File: src/rtl/mem_access_unit.sv
// Load/store initiator for the word-addressed DataMemory port.
// Sub-word stores are done as read-modify-write. Loads return sign- or zero-extended data.
module mem_access_unit (
    input  logic        clock,
    input  logic        reset,
    input  logic        reqValid,
    output logic        reqReady,
    input  logic        reqWrite,
    input  logic [1:0]  reqSize,
    input  logic        reqUnsigned,
    input  logic [9:0]  reqAddr,
    input  logic [31:0] reqWData,
    output logic        respValid,
    output logic [31:0] respRData,
    output logic        respErr,
    output logic [7:0]  memAddress,
    output logic [31:0] memWriteData,
    output logic        memEnRead,
    output logic        memEnWrite,
    input  logic [31:0] memReadData
);

    typedef enum logic [2:0] {IDLE, READ, CAPTURE, WRITE, DONE} state_t;

    state_t      state, next_state;
    logic [9:0]  lat_addr;
    logic [1:0]  lat_size;
    logic        lat_unsigned;
    logic        lat_write;
    logic [31:0] lat_wdata;
    logic [31:0] rd_buf;
    logic        lat_misaligned;
    logic [31:0] lane_data;
    logic [31:0] load_data;
    logic [31:0] merged;

    function automatic logic is_misaligned(input logic [1:0] size, input logic [1:0] offset);
        return (size == 2'd3) || (size == 2'd1 && offset[0]) || (size == 2'd2 && offset != 2'd0);
    endfunction

    // NOTE: sequential state uses non-blocking assignments so every flop samples pre-edge values.
    always_ff @(posedge clock or posedge reset) begin
        if (reset) begin
            state        <= IDLE;
            lat_addr     <= '0;
            lat_size     <= '0;
            lat_unsigned <= 1'b0;
            lat_write    <= 1'b0;
            lat_wdata    <= '0;
            rd_buf       <= '0;
        end else begin
            state <= next_state;
            if (state == IDLE && reqValid) begin
                lat_addr     <= reqAddr;
                lat_size     <= reqSize;
                lat_unsigned <= reqUnsigned;
                lat_write    <= reqWrite;
                lat_wdata    <= reqWData;
            end
            if (state == CAPTURE)
                rd_buf <= memReadData;
        end
    end

    // NOTE: next_state gets a default before the case so no path can infer a latch.
    always_comb begin
        next_state = state;
        unique case (state)
            IDLE: begin
                if (reqValid) begin
                    if (is_misaligned(reqSize, reqAddr[1:0]))
                        next_state = DONE;
                    else if (reqWrite && reqSize == 2'd2)
                        next_state = WRITE;
                    else
                        next_state = READ;
                end
            end
            READ:    next_state = CAPTURE;
            CAPTURE: next_state = lat_write ? WRITE : DONE;
            WRITE:   next_state = DONE;
            DONE:    next_state = IDLE;
            default: next_state = IDLE;
        endcase
    end

    assign lat_misaligned = is_misaligned(lat_size, lat_addr[1:0]);

    // Lane extraction/insertion works on the captured word; everything below is state/latch driven only.
    always_comb begin
        lane_data = rd_buf >> {lat_addr[1:0], 3'b000};
        merged    = rd_buf;
        load_data = rd_buf;
        unique case (lat_size)
            2'd0: begin
                merged[{lat_addr[1:0], 3'b000} +: 8] = lat_wdata[7:0];
                load_data = {{24{~lat_unsigned & lane_data[7]}}, lane_data[7:0]};
            end
            2'd1: begin
                merged[{lat_addr[1], 4'b0000} +: 16] = lat_wdata[15:0];
                load_data = {{16{~lat_unsigned & lane_data[15]}}, lane_data[15:0]};
            end
            default: begin
                merged    = lat_wdata;
                load_data = rd_buf;
            end
        endcase
    end

    assign reqReady     = (state == IDLE) && !reset;
    assign respValid    = (state == DONE);
    assign respErr      = (state == DONE) && lat_misaligned;
    assign respRData    = (state == DONE && !lat_write && !lat_misaligned) ? load_data : 32'h0;
    assign memEnRead    = (state == READ) || (state == CAPTURE);
    assign memEnWrite   = (state == WRITE);
    assign memAddress   = (memEnRead || memEnWrite) ? lat_addr[9:2] : 8'h00;
    assign memWriteData = memEnWrite ? merged : 32'h0;

endmodule

File: config.mk
export PLATFORM = asap7
export DESIGN_NAME = mem_access_unit
export DESIGN_NICKNAME = d
export VERILOG_FILES = /design/src/rtl/mem_access_unit.sv
export SDC_FILE = /design/constraint.sdc
export NUM_CORES = 1
export LEC_CHECK = 0
export BUFFER_PORTS_ARGS = -buffer_cell BUFx2_ASAP7_75t_R
export CAP_MARGIN = 25
export CORE_MARGIN = 2
export CORE_UTILIZATION = 51
export CORNER = WC
export DETAILED_ROUTE_END_ITERATION = 6
export PLACE_DENSITY = 0.84
export SYNTH_ARGS = -nofsm -noshare
export SYNTH_HDL_FRONTEND = slang
export SYNTH_SLANG_ARGS = --single-unit
File: constraint.sdc
# times in ps, capacitances in fF
create_clock -name clock -period 635 [get_ports clock]
set_input_delay 95.25 -clock clock [delete_from_list [all_inputs] [get_ports clock]]
set_output_delay 95.25 -clock clock [all_outputs]
set_load 5 [all_outputs]
* Yosys cells after proc, flatten, opt, wreduce, memory -nomap -nowiden
Cells that the tools add are included.
W data, S select, Z words.
** Storage, ports and cells
- Register bits :: 81
- Bits of input ports :: 81
- Output and inout bits :: 77
- Logic and storage cells :: 63
** Operators by class
- $add $sub $neg :: 2
- Eq/ne operators :: 11
- Shift operators :: 5
- Multiplexer cells :: 12
- Bitwise logic cells :: 3
- Reductions and logical operators :: 23
** Operators by type and width (number)
- $pmux W32 S2 :: 2
- $bwmux W32 :: 2
- $mux W32 :: 2
- $shift A16 B7 Y32 const A :: 1
- $shift A8 B7 Y32 const A :: 1
- $shiftx A16 B7 Y32 :: 1
- $shiftx A8 B7 Y32 :: 1
- $shr A32 B5 Y16 :: 1
- $neg A5 Y7 :: 2
- $pmux W3 S4 :: 1
- $logic_and A1 B1 Y1 :: 10
- $mux W3 :: 3
- $eq A2 B2 Y1 const B :: 4
- $mux W8 :: 1
- $eq A3 B2 Y1 const B :: 2
- $logic_or A1 B1 Y1 :: 6
- $eq A2 B1 Y1 const B :: 2
- $reduce_bool A2 Y1 :: 2
- $eq A3 B1 Y1 const B :: 1
- $eq A3 B3 Y1 const B :: 1
- $logic_not A1 Y1 :: 3
- $logic_not A3 Y1 :: 1
- $and A1 B1 Y1 :: 2
- $logic_not A2 Y1 :: 1
- other kinds (3) :: 3

* Longest topological paths before layout
Gate-level depths: netlist (run 1).
- Depth in word-level cells :: 7
- Gate-level depth with buffers :: 7

* Worst setup path before layout (run 1)
No wires, ideal clock.
- Path kind :: input-to-output
- From :: input port reset
- To :: output port reqReady
- Arrival time :: 596.7 ps
- Data required time :: 539.8 ps
- Setup slack :: -57.0 ps
- Cell stages on the path :: 2
- Path through :: INVx1 AND2x2
** Between the ends
- Word-level cells in the longest chain between the ends :: 2
** Ends and longest elaborated chain
- start, declared :: RTL line 5 : input logic reset,
- $logic_not A1 Y1 :: RTL line 110 : assign reqReady = (state == IDLE) && !reset;
- $logic_and A1 B1 Y1 :: RTL line 110
- end, declared :: RTL line 7 : output logic reqReady,
Every way passes these cells.

* Worst setup path after layout (run 1)
- From :: register lat_addr[0]
- To :: output port memWriteData[14]
** Between the ends
- Word-level cells in the longest chain between the ends :: 5
- Elaborated cells between the ends (all ways) :: 6
- Those cells by class :: add/sub (1); shift (2); mux (3)
** Ends and longest elaborated chain
- start, declared :: RTL line 26 : logic [9:0] lat_addr;
- start signal, assigned :: RTL line 54 : lat_addr <= reqAddr;
- $neg A5 Y7 (*) :: RTL line 96 : merged[{lat_addr[1:0], 3'b000} +: 8] = lat_wdata[7:0];
- $shiftx A8 B7 Y32 / $shift A8 B7 Y32 (equally long branches) :: RTL line 96
- $bwmux W32 (*) :: RTL line 96
- $pmux W32 S2 (*) :: RTL line 94 : unique case (lat_size)
- $mux W32 (*) :: RTL line 117 : assign memWriteData = memEnWrite ? merged : 32'h0;
- end, declared :: RTL line 17 : output logic [31:0] memWriteData,
Every way passes the cells marked *; elsewhere a longest branch is shown, timed or not.

==> impl.org, run 1 <==
** Finish
- Net count of the finished layout :: ~970
- Number of filler instances in the final layout :: 961
- The repair_antennas step left the layout with diodes totalling 0.
- Cells with a size suffix above 1 make up 46.4% of the layout.
- Register cell area after layout :: just over 30 µm²
- Multi-input gate area :: 51.0 µm²
- Area growth from synthesis to layout :: 17.2%
- Utilization after layout :: 62.2%

** Placement
- Global placement routability congestion :: 0.600
- Input and output buffers added on the ports amount to 157.
- Setup Slack @ Placement :: 50.9 ps
- Detailed placement finished with a half-perimeter wire length of ~1900 µm.

** CTS
- Library cell used as clock root buffer :: BUFx4_ASAP7_75t_R
- Total clock buffers created by CTS :: 9
- Clock-pin slew was measured on the worst setup and hold paths at 43 ps.
- CTS tree :: built
- H-tree lvl count :: 3
- The clock passes through at most 2 buffers.
- CTS saw just over 80 sinks.
- Clock latency on the worst-skew pair :: between 90 and 100 ps

** Route
- First-pass detailed-route iteration total :: 4
- After detailed routing, the number of vias per cell comes to 7.47.
- Dividing the detail-routed wire length by the instance count gives 2.53 µm.
- The first routing iteration left 270 violations.
- For this block, the via count after detailed routing is 7384.
- In the routed design, unresolved DRC markers number 0.
- Final wirelength :: approximately 2500 µm
- The detail route stage leaves a number of antenna-violating nets equal to 0.

** Setup path
- Required time of the worst setup path :: 540 ps
- In this run the worst path has a maximum fanout of 23.
- FF-to-FF path depth :: 5
- The worst register-to-register path begins at state[2]$_DFFE_PP0P_.
- The critical path starts at lat_addr[0]$_DFFE_PP0P_.
- Worst reg-to-reg setup slack :: 160 ps
- Critical Path End Type :: output pin
- Endpoint of the worst setup timing path :: memWriteData[14]
- The setup path with the least slack is of type flop to output pin.
- STA classifies the critical path startpoint as a flop.
- Capture instance of the worst register-to-register path :: rd_buf[16]$_DFFE_PP0P_
- STA puts the critical path data arrival time at 533 ps.

** Run
- The tool flagged a number of max-cap violations equal to 0.

** Power
- In this run the power spent charging and discharging nets is 0.444 mW.
- Sequential share of power :: 30.4%
- The worst-case IR drop observed on VDD is 0.00272 V.
- Power spread over the standard cell area amounts to 9150 mW/mm².
- Internal power comes to 0.534 mW.
- Of the total power, the clock network draws roughly 8%.
- Summed over all cells, the static leakage comes to 1140 nW.
- Of the total power, the share spent switching nets is a little under half.
- Combinational logic is responsible for 61.4% of the overall power.

** STA
- Final cycle utilization of the critical path :: between 90% and 100%
- The smallest clock period supported by the final layout is computed as 628 ps.
- On the final layout, the worst clock skew is 8.45 ps.
- The final-report max-slew violation count was 0.
- Hold slack :: 25.2 ps
- Final-report setup violation count :: 0
- Max-slew headroom at the worst pin :: 27.6%
- For the final routed database, the setup TNS stands at 0 ps.
- The final hold violation count is 0.
- Peak clock frequency supported by timing :: 1590 MHz
- Slew @ Worst Pin :: 232 ps
- After layout, the worst setup slack is 6.99 ps.
- Setup repair after global routing missed its margin :: true

** Yosys
- Count of warnings emitted by yosys :: 1
- Synthesized area per cell :: 0.134 µm²
- Async set-reset flop share out of synthesis :: 100%
- After synthesis the cells add up to 91.3 µm².
- Of the synthesized area, sequential elements account for approximately a third.
- After technology mapping, the gate count stands at between 600 and 700.
- Unique masters post-synth :: 32
- Post-synthesis register bit count :: 81
- For this run, the leading register cell type out of synthesis is DFFASRHQNx1_ASAP7_75t_R.

** GRT
- Vias in the first global route :: about 6.7k
- Summed over all layers, the global routing overflow is 0.
- The first global-routing pass estimated 3770 µm of wire.
- Pin count of the biggest net entering global routing :: 62
- In the global route stage, overall resource usage came out at 9.84%.

** Floorplan
- Starting density of the core :: 53.0%
- In this run the count of I/O pins placed on the die edge is 158.
- DIE WIDTH :: 17.4 µm
- Row cnt :: 48
- Core box area :: 172 µm²
- The die covers 302 µm².
- Die H :: 17.4 µm

** Hold path
- The path class of the tightest hold or removal check is input port to flop.

** Run status
- Status :: completed
## through the flow
step / cell area [µm²] / power [mW] / std cells
after detailed placement: 103 / 0.878 / 959
after CTS: 106 / 0.965 / 981
after floorplan: 94.8 / 0.818 / 761
after global placement: 103 / 0.874 / 959
final: 107 / 0.979 / 988
after global routing: 107 / 1.01 / 988
## kinds of logic (layout without fill, tap and decap cells)
kind of cell	Yosys count	count (layout)	share of synthesized area, %
AOI/OAI and AO/OA	277	277	36.2
and+or+nand+nor	198	198	19.5
buffers and inverters	124	255	10.6
DFF	81	81	33.6
other	1	81	0.0479
## area by class of cell
| class | count | share of cell area, % |
|---|---|---|
| multi-input cells | 475 | 47.6 |
| clock inverters | 4 | 0.572 |
| repair buffers | 187 | 13.6 |
| inverters | 52 | 2.25 |
| well taps | 96 | 2.62 |
| clock buffers | 12 | 1.38 |
| tie cells | 81 | 3.31 |
| flip-flops and latches | 81 | 28.7 |
## flip-flops by register name, indices dropped and copies added (netlist names)
name,flops
state,3
lat_wdata,32
lat_write,1
lat_unsigned,1
lat_addr,10
lat_size,2
rd_buf,32
## layout by cell type, fill, tap and decap left out, types with 16 or more instances in the layout
cell                       n
OA211x2_ASAP7_75t_R       28
NAND2x1_ASAP7_75t_R       90
NOR2x1_ASAP7_75t_R        41
OA21x2_ASAP7_75t_R       114
INVx1_ASAP7_75t_R         46
OA31x2_ASAP7_75t_R        16
BUFx2_ASAP7_75t_R        162
TIEHIx1_ASAP7_75t_R       81
AO21x1_ASAP7_75t_R        48
OR3x1_ASAP7_75t_R         22
BUFx3_ASAP7_75t_R         16
AND2x2_ASAP7_75t_R        22
DFFASRHQNx1_ASAP7_75t_R   81
AOI21x1_ASAP7_75t_R       19
## repair_timing
item,in CTS,in global routing
pin swaps,0,3
endpoints found under the setup margin,56,55
hold buffers,0,0
setup buffers,6,6
gates resized for setup,7,14
gates cloned,0,1
## worst max-delay path, cell delays in order, from the launching register on
cell and delay, ps:
DFFASRHQNx1_ASAP7_75t_R 130, BUFx4f_ASAP7_75t_R 68, NAND2x1_ASAP7_75t_R 27, AO21x1_ASAP7_75t_R 64, OA222x2_ASAP7_75t_R 75, NOR2x1_ASAP7_75t_R 17, BUFx2_ASAP7_75t_R 46
## power groups by stage
stage	registers (mW)	clock network (mW)	logic [mW]
after floorplan	0.270	0	0.547
after global placement	0.305	0	0.569
after detailed placement	0.305	0	0.573
after CTS	0.298	0.0814	0.585
after global routing	0.301	0.0850	0.626
final	0.297	0.0805	0.601
## worst min path at each step
stage / endpoint / cells after the start / from / slack (ps)
3_3_place_gp: lat_addr[6]$_DFFE_PP0P_ / 2 / lat_addr[6]$_DFFE_PP0P_ / 107
4_1_cts: lat_addr[3]$_DFFE_PP0P_ / 2 / reqAddr[3] / 22
5_1_grt: lat_wdata[15]$_DFFE_PP0P_ / 2 / reqWData[15] / 18
2_1_floorplan: lat_addr[2]$_DFFE_PP0P_ / 2 / lat_addr[2]$_DFFE_PP0P_ / 104
3_5_place_dp: lat_addr[3]$_DFFE_PP0P_ / 2 / lat_addr[3]$_DFFE_PP0P_ / 107
6_report: lat_wdata[13]$_DFFE_PP0P_ / 2 / reqWData[13] / 25
## cell usage after synthesis (9+ instances only)
master	n	area, µm²
AOI211x1_ASAP7_75t_R	9	1.57
AO32x1_ASAP7_75t_R	9	1.05
INVx1_ASAP7_75t_R	47	2.06
OR3x1_ASAP7_75t_R	22	1.92
DFFASRHQNx1_ASAP7_75t_R	81	30.7
BUFx6f_ASAP7_75t_R	14	2.04
NAND2x1_ASAP7_75t_R	90	7.87
BUFx3_ASAP7_75t_R	13	1.14
AOI21x1_ASAP7_75t_R	19	2.22
OAI21x1_ASAP7_75t_R	10	1.17
AO21x1_ASAP7_75t_R	48	4.20
NOR2x1_ASAP7_75t_R	42	3.67
OA31x2_ASAP7_75t_R	16	3.50
AND2x2_ASAP7_75t_R	22	1.92
BUFx2_ASAP7_75t_R	38	2.77
OA211x2_ASAP7_75t_R	28	3.27
OA21x2_ASAP7_75t_R	114	11.6
AND3x1_ASAP7_75t_R	12	1.05
## layer usage
metal | vias up | wire length (µm) | GRT usage, % | part of all wire (%)
M7 | - | 0 | 0 | 0
M6 | 0 | 0 | 0 | 0
M5 | 0 | 191 | 4.99 | 7.6
M4 | 155 | 349 | 3.88 | 14
M3 | 624 | 1200 | 19.2 | 48
M2 | 3915 | 764 | 20.2 | 31
M1 | 2690 | - | - | -
Power figures use the tool's default switching activity.
==> inputs of run 2 (changes only) <==
--- a/config.mk
+++ b/config.mk
@@ -8,10 +8,10 @@
 export BUFFER_PORTS_ARGS = -buffer_cell BUFx2_ASAP7_75t_R
 export CAP_MARGIN = 25
 export CORE_MARGIN = 2
-export CORE_UTILIZATION = 51
+export CORE_UTILIZATION = 45
 export CORNER = WC
 export DETAILED_ROUTE_END_ITERATION = 6
-export PLACE_DENSITY = 0.84
+export PLACE_DENSITY = 0.76
 export SYNTH_ARGS = -nofsm -noshare
 export SYNTH_HDL_FRONTEND = slang
 export SYNTH_SLANG_ARGS = --single-unit
==> run 2 against run 1 <==
Global-route usage shrank 1.1 points. Sequential share of layout area grew 0.051 points. Register-to-register slack better by 14 ps. Combinational power decreased by 1%. Via count decreased by 1.3%. Clock power down 9.8%. Worst hold slack got worse by 2.2 ps. Critical path type unchanged. Critical endpoint is now memWriteData[9]. Largest power group unchanged.
==> impl.org, run 2 (synthesis results as in run 1) <==
** Route
- Vias post-DR :: 7285 (was 7384)
- The count of antenna-violating nets left after detailed routing was 0 (unchanged).
- Drt via density :: 7.29 (was 7.47)
- The number of iterations in the first detailed-routing pass came to 4 (unchanged).
- Total M3 wirelength after detailed routing :: 1140 µm (was 1200 µm)
- The wire length per cell after detailed routing was 2.49 µm (was 2.53 µm).
- The wire length on M2 was 893 µm (was 764 µm).
- First-iteration detailed-routing DRC count :: 243 (was 270)
- The aggregate routed wire length was 2490 µm (was 2500 µm).
- The final routed DRC violation total was 0 (unchanged).
- The amount of wire on M4 after detailed routing is 343 µm (was 349 µm).

** Floorplan
- The initial core utilization is 46.0% (was 53.0%).
- The die area was 333 µm² (was 302 µm²).
- The die extent in y was 18.2 µm (was 17.4 µm).
- DIE WIDTH :: 18.2 µm (was 17.4 µm)
- Core box area :: 199 µm² (was 172 µm²)
- Row cnt :: 52 (was 48)
- Ports placed on the boundary :: 158 (unchanged)

** Hold path
- The type of the most critical hold path is input port to async pin (was input port to flop).

** Finish
- The count of filler cells inserted in the layout came to 1092 (was 961).
- Most used cells in the layout excluding fill and tap cells: 171 x BUFx2_ASAP7_75t_R, 114 x OA21x2_ASAP7_75t_R, 90 x NAND2x1_ASAP7_75t_R, 81 x DFFASRHQNx1_ASAP7_75t_R, 81 x TIEHIx1_ASAP7_75t_R (was 162 x BUFx2_ASAP7_75t_R, 114 x OA21x2_ASAP7_75t_R, 90 x NAND2x1_ASAP7_75t_R, 81 x DFFASRHQNx1_ASAP7_75t_R, 81 x TIEHIx1_ASAP7_75t_R).
- The layout cell share with drive strength beyond 1 was 46.5% (was 46.4%).
- Most frequent standard cell in the layout excluding fill and tap cells :: BUFx2_ASAP7_75t_R (unchanged)
- The relative area change from synthesis to final layout came to 17.0% (was 17.2%).
- Net count of the finished layout :: 972 (was 968)
- Register cell area after layout :: 30.7 µm² (unchanged)
- Largest registers in the final layout :: lat_wdata: 32 flops, rd_buf: 32 flops, lat_addr: 10 flops (unchanged)
- The final cell count without fillers is 1000 (was 988).
- Design Area, Final :: 107 µm² (about the same)
- Number of antenna repair diodes :: 0 (unchanged)
- The area taken by multi-input logic gates is 50.9 µm² (was 51.0 µm²).

** Placement
- Setup Slack @ Placement :: 79.5 ps (was 50.9 ps)
- Port buffer count :: 157 (unchanged)
- Post-detail-place hpwl :: 1920 µm (about the same)
- Post-detailed-placement cell area :: 104 µm² (was 103 µm²)
- Global placement routability congestion :: 0.583 (was 0.600)
- The number of cells after detailed placement came to 971 (was 959).

** Setup path
- The largest fanout on the critical path is 13 (was 23).
- The type of element capturing the critical path was an output pin (unchanged).
- Startpoint type of the worst setup path :: flop (unchanged)
- FF-to-FF path depth :: 5 (unchanged)
- Kind of cell adding the most delay to the critical path :: buffers and inverters (was compound AO/OA/AOI/OAI gates)
- Worst setup path start :: lat_addr[0]$_DFFE_PP0P_ (unchanged)
- Capture instance of the worst register-to-register path :: rd_buf[30]$_DFFE_PP0P_ (was rd_buf[16]$_DFFE_PP0P_)
- CP arrival :: 519 ps (was 533 ps)
- Crit Path Class :: flop to output pin (unchanged)
- Cell at the slowest stage of the critical path :: DFFASRHQNx1_ASAP7_75t_R (unchanged)
- Number of logic stages on the critical path including buffering :: 7 (was 6)
- Required time of the worst setup path :: 540 ps (about the same)
- The flop-to-flop setup slack is 174 ps (was 160 ps).
- Worst path cell trace :: BUFx3 -> BUFx3 -> NAND2x1 -> AO21x1 -> OA222x2 -> NOR2x1 -> BUFx2 (was BUFx4f -> NAND2x1 -> AO21x1 -> OA222x2 -> NOR2x1 -> BUFx2)
- Reg2reg start :: state[2]$_DFFE_PP0P_ (unchanged)
- Counting stages on the worst path, the most repeated cell is BUFx3_ASAP7_75t_R.
- Endpoint of the worst setup timing path :: memWriteData[9] (was memWriteData[14])
- The largest incremental delay on the critical path was 107 ps (was 130 ps).
- WP buf/inv :: 3 (was 2)

** STA
- The final-report max-slew violation count was 0 (unchanged).
- The total negative setup slack was 0 ps (unchanged).
- Max-slew headroom at the worst pin :: 31.4% (was 27.6%)
- Final setup margin :: 20.6 ps (was 6.99 ps)
- Fin Clk Skew :: 6.40 ps (was 8.45 ps)
- The portion of the clock cycle consumed by the worst path in the final layout was 96.7% (was 98.9%).
- Final period demand of the worst path :: 614 ps (was 628 ps)
- The final hold violation count was 0 (unchanged).
- Setup repair after global routing missed its margin: false (was true).
- Peak clock frequency supported by timing :: 1630 MHz (was 1590 MHz)
- Slew @ Worst Pin :: 219 ps (was 232 ps)
- The number of setup violations in the final report came to 0 (unchanged).

** Power
- P_leak :: 1130 nW (was 1140 nW)
- Sequential share of power :: 31.0% (was 30.4%)
- The switching power summed over all nets was 0.436 mW (was 0.444 mW).
- Share of total power consumed by net switching :: 45.2% (was 45.3%)
- Power density cells :: 9040 mW/mm² (was 9150 mW/mm²)
- The total power came to 0.966 mW (was 0.979 mW).
- The peak supply drop was 0.00286 V (was 0.00272 V).
- Combinational Power Share :: 61.5% (was 61.4%)
- The share of total power in the clock network is 7.5% (was 8.2%).
- The internal power of the cells was 0.529 mW (was 0.534 mW).

** GRT
- Residual overflow from global routing :: 0 (unchanged)
- Pin count of the biggest net entering global routing :: 50 (was 62)
- The via count of the first global-routing pass was 6457 (was 6709).
- Aggregate global-route resource usage :: 8.77% (was 9.84%)
- First-pass GRT wire length :: 3720 µm (was 3770 µm)

** CTS
- The CTS tree is built (unchanged).
- Clock latency on the worst-skew pair :: 94 ps (was 97 ps)
- The CTS root buffer is BUFx4_ASAP7_75t_R (unchanged).
- Clock sink count :: 81 (unchanged)
- Maximum root-to-sink buffer count :: 2 (unchanged)
- Post-CTS clock slew at the launch and capture registers of the worst setup and hold paths :: 42 ps (was 43 ps)
- Total clock buffers created by CTS :: 9 (unchanged)
- The H-tree depth came to 3 (unchanged).
- The hold buffer count at cts is 0 (unchanged).

** Run status
- Status: completed (unchanged).

** Run
- Maximum Capacitance Violations :: 0 (unchanged)
-- run 2: what timing repair did --
action / in CTS / in global routing
resized for setup: 3 / 8
setup buffers: 9 / 4
pin swaps: 0 / 1
endpoints found under the setup margin: 47 / 55
-- run 2: layout make-up --
class,instances,share of cell area [%]
flip-flops and latches,81,28.7
multi-input cells,475,47.6
inverters,52,2.27
well taps,104,2.84
tie cells,81,3.32
clock inverters,4,0.300
clock buffers,12,1.26
repair buffers,191,13.7
-- run 2: metrics by stage --
step,hold WS [ps],utilization [%]
after floorplan,104,-
after global placement,107,52.2
after detailed placement,107,52.2
after CTS,22.0,53.5
after global routing,18.0,53.8
final,23.1,53.8
-- run 2: routing by layer --
layer	up-vias	GRT usage, %	share of wire [%]
M7	-	0	0
M6	0	0	0
M5	0	3.10	4.6
M4	94	3.97	14
M3	563	16.3	46
M2	3930	19.7	36
M1	2698	-	-
-- run 2: how the worst min path moves through the flow --
stage / startpoint / end / slack [ps] / depth (start not counted)
2_1_floorplan: lat_addr[2]$_DFFE_PP0P_ / lat_addr[2]$_DFFE_PP0P_ / 104 / 2
3_3_place_gp: lat_addr[6]$_DFFE_PP0P_ / lat_addr[6]$_DFFE_PP0P_ / 107 / 2
3_5_place_dp: lat_addr[9]$_DFFE_PP0P_ / lat_addr[9]$_DFFE_PP0P_ / 107 / 2
4_1_cts: reset / rd_buf[1]$_DFFE_PP0P_ / 22 / 2
5_1_grt: memReadData[26] / rd_buf[26]$_DFFE_PP0P_ / 18 / 2
6_report: reset / rd_buf[2]$_DFFE_PP0P_ / 23 / 2
-- run 2: power by group through the flow --
stage	logic [mW]	clock network, mW	registers (mW)
2_1_floorplan	0.547	0	0.270
3_3_place_gp	0.565	0	0.306
3_5_place_dp	0.569	0	0.307
4_1_cts	0.587	0.0736	0.297
5_1_grt	0.620	0.0769	0.302
6_report	0.594	0.0726	0.299
-- run 2: worst reg2reg max path, delay by kind of cell, from the launching register on --
| family | cells | stage delay (ps) |
|---|---|---|
| and+or+nand+nor | 2 | 146 |
| DFF | 1 | 134 |
| buffers and inverters | 2 | 114 |
| AOI/OAI and AO/OA | 1 | 37 |
==> inputs of run 3 (changes only) <==
==> config.mk (replaced) <==
export PLATFORM = asap7
export DESIGN_NAME = mem_access_unit
export DESIGN_NICKNAME = d
export VERILOG_FILES = /design/src/rtl/mem_access_unit.sv
export SDC_FILE = /design/constraint.sdc
export NUM_CORES = 1
export LEC_CHECK = 0
export CAP_MARGIN = 25
export CORE_MARGIN = 2
export CORE_UTILIZATION = 46
export CORNER = WC
export DETAILED_ROUTE_END_ITERATION = 6
export DONT_BUFFER_PORTS = 1
export PLACE_DENSITY = 0.7
export SYNTH_ARGS = -nofsm -noshare
export SYNTH_HDL_FRONTEND = slang
export SYNTH_SLANG_ARGS = --single-unit
==> run 3 against run 2 <==
Sequential power hardly changed. Clock skew is 0.47 ps lower. Clock-buffer cell count is 2 lower. Critical path depth is 1 lower. Core utilization is 1.2 points lower. First-iteration DRC count is 4.9% lower. Combinational power is 3% lower. Power is 1.1% lower. Final cell count is 8.0% lower. Global-route usage is 0.31 points higher. Clock power is 4.3% higher. Cell area is 5.3% lower. Highest routed layer unchanged.
==> impl.org, run 3 (synthesis results as in run 1) <==
** CTS
- The maximum number of buffers from clock root to sink was 2 (unchanged).
- The clock network latency to the later pin of the worst-skew pair was 96 ps (was 94 ps).
- The CTS root buffer is BUFx4_ASAP7_75t_R (unchanged).
- Total clock buffers created by CTS :: 9 (unchanged)
- The number of clock sinks was 81 (unchanged).
- The H-tree depth came to 3 (unchanged).
- The clock edge transition at the registers on the reported setup and hold paths came to 43 ps (was 42 ps).
- The CTS tree is built (unchanged).

** Placement
- Global placement routability congestion :: 0.594 (was 0.583)
- Post-detail-place hpwl :: 1960 µm (was 1920 µm)
- The number of port buffers is 0 (was 157).
- The number of cells after detailed placement came to 813 (was 971).
- Post-detailed-placement cell area :: 92.4 µm² (was 104 µm²)

** STA
- Hold slack :: 24.0 ps (was 23.1 ps)
- Setup repair after global routing missed its margin :: false (unchanged)
- Fin Clk Skew :: 5.93 ps (was 6.40 ps)
- The actual transition at the worst max-transition pin came to 242 ps (was 219 ps).
- The worst relative slew slack came to 24.3% (was 31.4%).
- The number of setup violations in the final report came to 0 (unchanged).
- The time the worst path needs with I/O delays and setup is 613 ps (was 614 ps).
- Max-slew violation count :: 0 (unchanged)
- The total negative setup slack was 0 ps (unchanged).
- The portion of the clock cycle consumed by the worst path in the final layout was 96.6% (was 96.7%).
- Endpoints failing hold :: 0 (unchanged)
- The fmax was 1630 MHz (about the same).

** Run
- The count of max-cap constraint violations came to 0 (unchanged).

** Floorplan
- Area of the die :: 327 µm² (was 333 µm²)
- Core box area :: 193 µm² (was 199 µm²)
- The die boundary width came to 18.1 µm (was 18.2 µm).
- Starting density of the core :: 47.4% (was 46.0%)
- The die extent in y was 18.1 µm (was 18.2 µm).
- The total I/O pin count came to 158 (unchanged).
- The number of placement rows came to 51 (was 52).

** Setup path
- The capture point of the worst path was memWriteData[17] (was memWriteData[9]).
- The combined buffer and inverter count along the critical path came to 3 (unchanged).
- The flop-to-flop setup slack was 183 ps (was 174 ps).
- Worst path cell trace :: BUFx6f -> INVx2 -> BUFx2 -> OAI21x1 -> OA211x2 -> OA21x2 (was BUFx3 -> BUFx3 -> NAND2x1 -> AO21x1 -> OA222x2 -> NOR2x1 -> BUFx2)
- Worst setup path start :: lat_addr[0]$_DFFE_PP0P_ (unchanged)
- FF-to-FF path depth :: 5 (unchanged)
- The critical path depth was 6 (was 7).
- Startpoint type of the worst setup path :: flop (unchanged)
- Reg2reg start :: state[2]$_DFFE_PP0P_ (unchanged)
- Max stage delay on crit path :: 108 ps (was 107 ps)
- The type of element capturing the critical path is an output pin (unchanged).
- Cell at the slowest stage of the critical path :: DFFASRHQNx1_ASAP7_75t_R (unchanged)
- The required time reported for the critical path endpoint was 540 ps (about the same).
- The largest delay contributor family on the critical path was buffers and inverters (unchanged).
- Crit Path Class :: flop to output pin (unchanged)
- Capture instance of the worst register-to-register path :: lat_wdata[8]$_DFFE_PP0P_ (was rd_buf[30]$_DFFE_PP0P_)
- The largest fanout on the critical path came to 18 (was 13).
- CP arrival :: 518 ps (was 519 ps)

** Route
- First-iteration detailed-routing DRC count :: 231 (was 243)
- The amount of wire on M4 after detailed routing is 390 µm (was 343 µm).
- M2 Routed Length :: 933 µm (was 893 µm)
- First-pass detailed-route iteration total :: 4 (unchanged)
- The via count is 7206 (was 7285).
- The count of antenna-violating nets left after detailed routing was 0 (unchanged).
- Post-route DRC :: 0 (unchanged)
- Post-DR wirelength/cell :: 2.78 µm (was 2.49 µm)
- Final wirelength :: 2560 µm (was 2490 µm)
- The M3 routed wirelength is 1140 µm (about the same).
- The number of vias per cell came to 7.83 (was 7.29).
- Uppermost layer routed :: M5 (unchanged)

** Finish
- Most used cells in the layout excluding fill and tap cells :: 114 x OA21x2_ASAP7_75t_R, 101 x BUFx2_ASAP7_75t_R, 90 x NAND2x1_ASAP7_75t_R, 81 x DFFASRHQNx1_ASAP7_75t_R, 81 x TIEHIx1_ASAP7_75t_R (was 171 x BUFx2_ASAP7_75t_R, 114 x OA21x2_ASAP7_75t_R, 90 x NAND2x1_ASAP7_75t_R, 81 x DFFASRHQNx1_ASAP7_75t_R, 81 x TIEHIx1_ASAP7_75t_R)
- The number of antenna repair diodes was 0 (unchanged).
- Net count of the finished layout :: 894 (was 972)
- Design Area, Final :: 101 µm² (was 107 µm²)
- Largest registers in the final layout: lat_wdata: 32 flops, rd_buf: 32 flops, lat_addr: 10 flops (unchanged).
- The most common cell after layout, fill and taps aside is OA21x2_ASAP7_75t_R (was BUFx2_ASAP7_75t_R).
- The layout cell share with drive strength beyond 1 is 41.7% (was 46.5%).
- The final cell count without fillers is 920 (was 1000).
- Area growth from synthesis to layout :: 10.8% (was 17.0%)

** Hold path
- The type of the most critical hold path is input port to flop (was input port to async pin).

** GRT
- The via count of the first global-routing pass came to 6240 (was 6457).
- Residual overflow from global routing :: 0 (unchanged)
- Pin count of the biggest net entering global routing :: 48 (was 50)
- Aggregate global-route resource usage :: 9.07% (was 8.77%)
- The first-pass GRT wire length was 3700 µm (was 3720 µm).

** Power
- The sequential share of power came to 31.4% (was 31.0%).
- Worst voltage drop across the vdd grid :: 0.00275 V (was 0.00286 V)
- Post-layout total power :: 0.955 mW (was 0.966 mW)
- Cell internal pwr :: 0.511 mW (was 0.529 mW)
- Combinational Power Share :: 60.6% (was 61.5%)
- The share of total power in the clock network is 7.9% (was 7.5%).
- The switching power summed over all nets was 0.443 mW (was 0.436 mW).
- The static leakage power was 957 nW (was 1130 nW).
- Power density cells :: 9430 mW/mm² (was 9040 mW/mm²)
- The switching part of the total was 46.4% (was 45.2%).

** Run status
- Status :: completed (unchanged)
==> run 3: changes by cell type in the layout (fill, tap and decap cells not counted), moves of 2 or more <==
cell and change:
INVx5_ASAP7_75t_R +3, BUFx5_ASAP7_75t_R +2, BUFx2_ASAP7_75t_R -70, BUFx4f_ASAP7_75t_R -3, BUFx3_ASAP7_75t_R -8, INVx4_ASAP7_75t_R -2
==> run 3: worst min-delay path by stage <==
stage                                        from                   endpoint  slack (ps)  cells past startpoint
after global placement    lat_addr[8]$_DFFE_PP0P_    lat_addr[8]$_DFFE_PP0P_         107                      2
final                                reqWData[12]  lat_wdata[12]$_DFFE_PP0P_          24                      2
after CTS                              reqAddr[3]    lat_addr[3]$_DFFE_PP0P_          20                      2
after global routing                 reqWData[22]  lat_wdata[22]$_DFFE_PP0P_          15                      2
after floorplan           lat_addr[2]$_DFFE_PP0P_    lat_addr[2]$_DFFE_PP0P_         104                      2
after detailed placement  lat_addr[8]$_DFFE_PP0P_    lat_addr[8]$_DFFE_PP0P_         107                      2
==> run 3: power by group through the flow <==
| stage | Sequential [mW] | Combinational (mW) | Clock, mW |
|---|---|---|---|
| 2_1_floorplan | 0.270 | 0.547 | 0 |
| 3_3_place_gp | 0.306 | 0.542 | 0 |
| 3_5_place_dp | 0.308 | 0.547 | 0 |
| 4_1_cts | 0.300 | 0.569 | 0.0762 |
| 5_1_grt | 0.304 | 0.603 | 0.0804 |
| 6_report | 0.300 | 0.579 | 0.0757 |
==> run 3: layer usage <==
metal  up-vias  track usage, %
M1        2545               -
M6           0               0
M7           -               0
M3         713            16.7
M5           0            2.66
M4          82            3.95
M2        3866            21.3
==> run 3: worst reg2reg max path: cells and delay by family (launching register included) <==
family                 cells  stage delay [ps]
AOI/OAI and AO/OA          1               35
DFF                        1              137
and+or+nand+nor            3              178
buffers and inverters      1               74
==> run 3: metrics by stage <==
stage	worst slack [ps]	util, %
2_1_floorplan	152	-
3_3_place_gp	85.3	48.0
3_5_place_dp	73.7	48.0
4_1_cts	8.89	52.3
5_1_grt	4.85	52.5
6_report	21.9	52.5
==> run 3: repair_timing <==
item                                   4_1_cts  5_1_grt
pin swaps                                   10        1
setup buffers                                7        4
endpoints found under the hold margin       90        0
setup endpoints to repair                   55       17
resized for setup                            4        1
hold buffers                                79        0
cloned                                       0        1
==> run 3: area by class of cell <==
class	instances	area (µm²)
Inverter	52	2.43
Multi-Input combinational cell	476	51.0
Fill cell	975	91.4
Timing Repair Buffer	112	8.62
Clock buffer	10	1.09
Sequential cell	81	30.7
Tie cell	81	3.54
Tap cell	102	2.97
Clock inverter	6	0.816
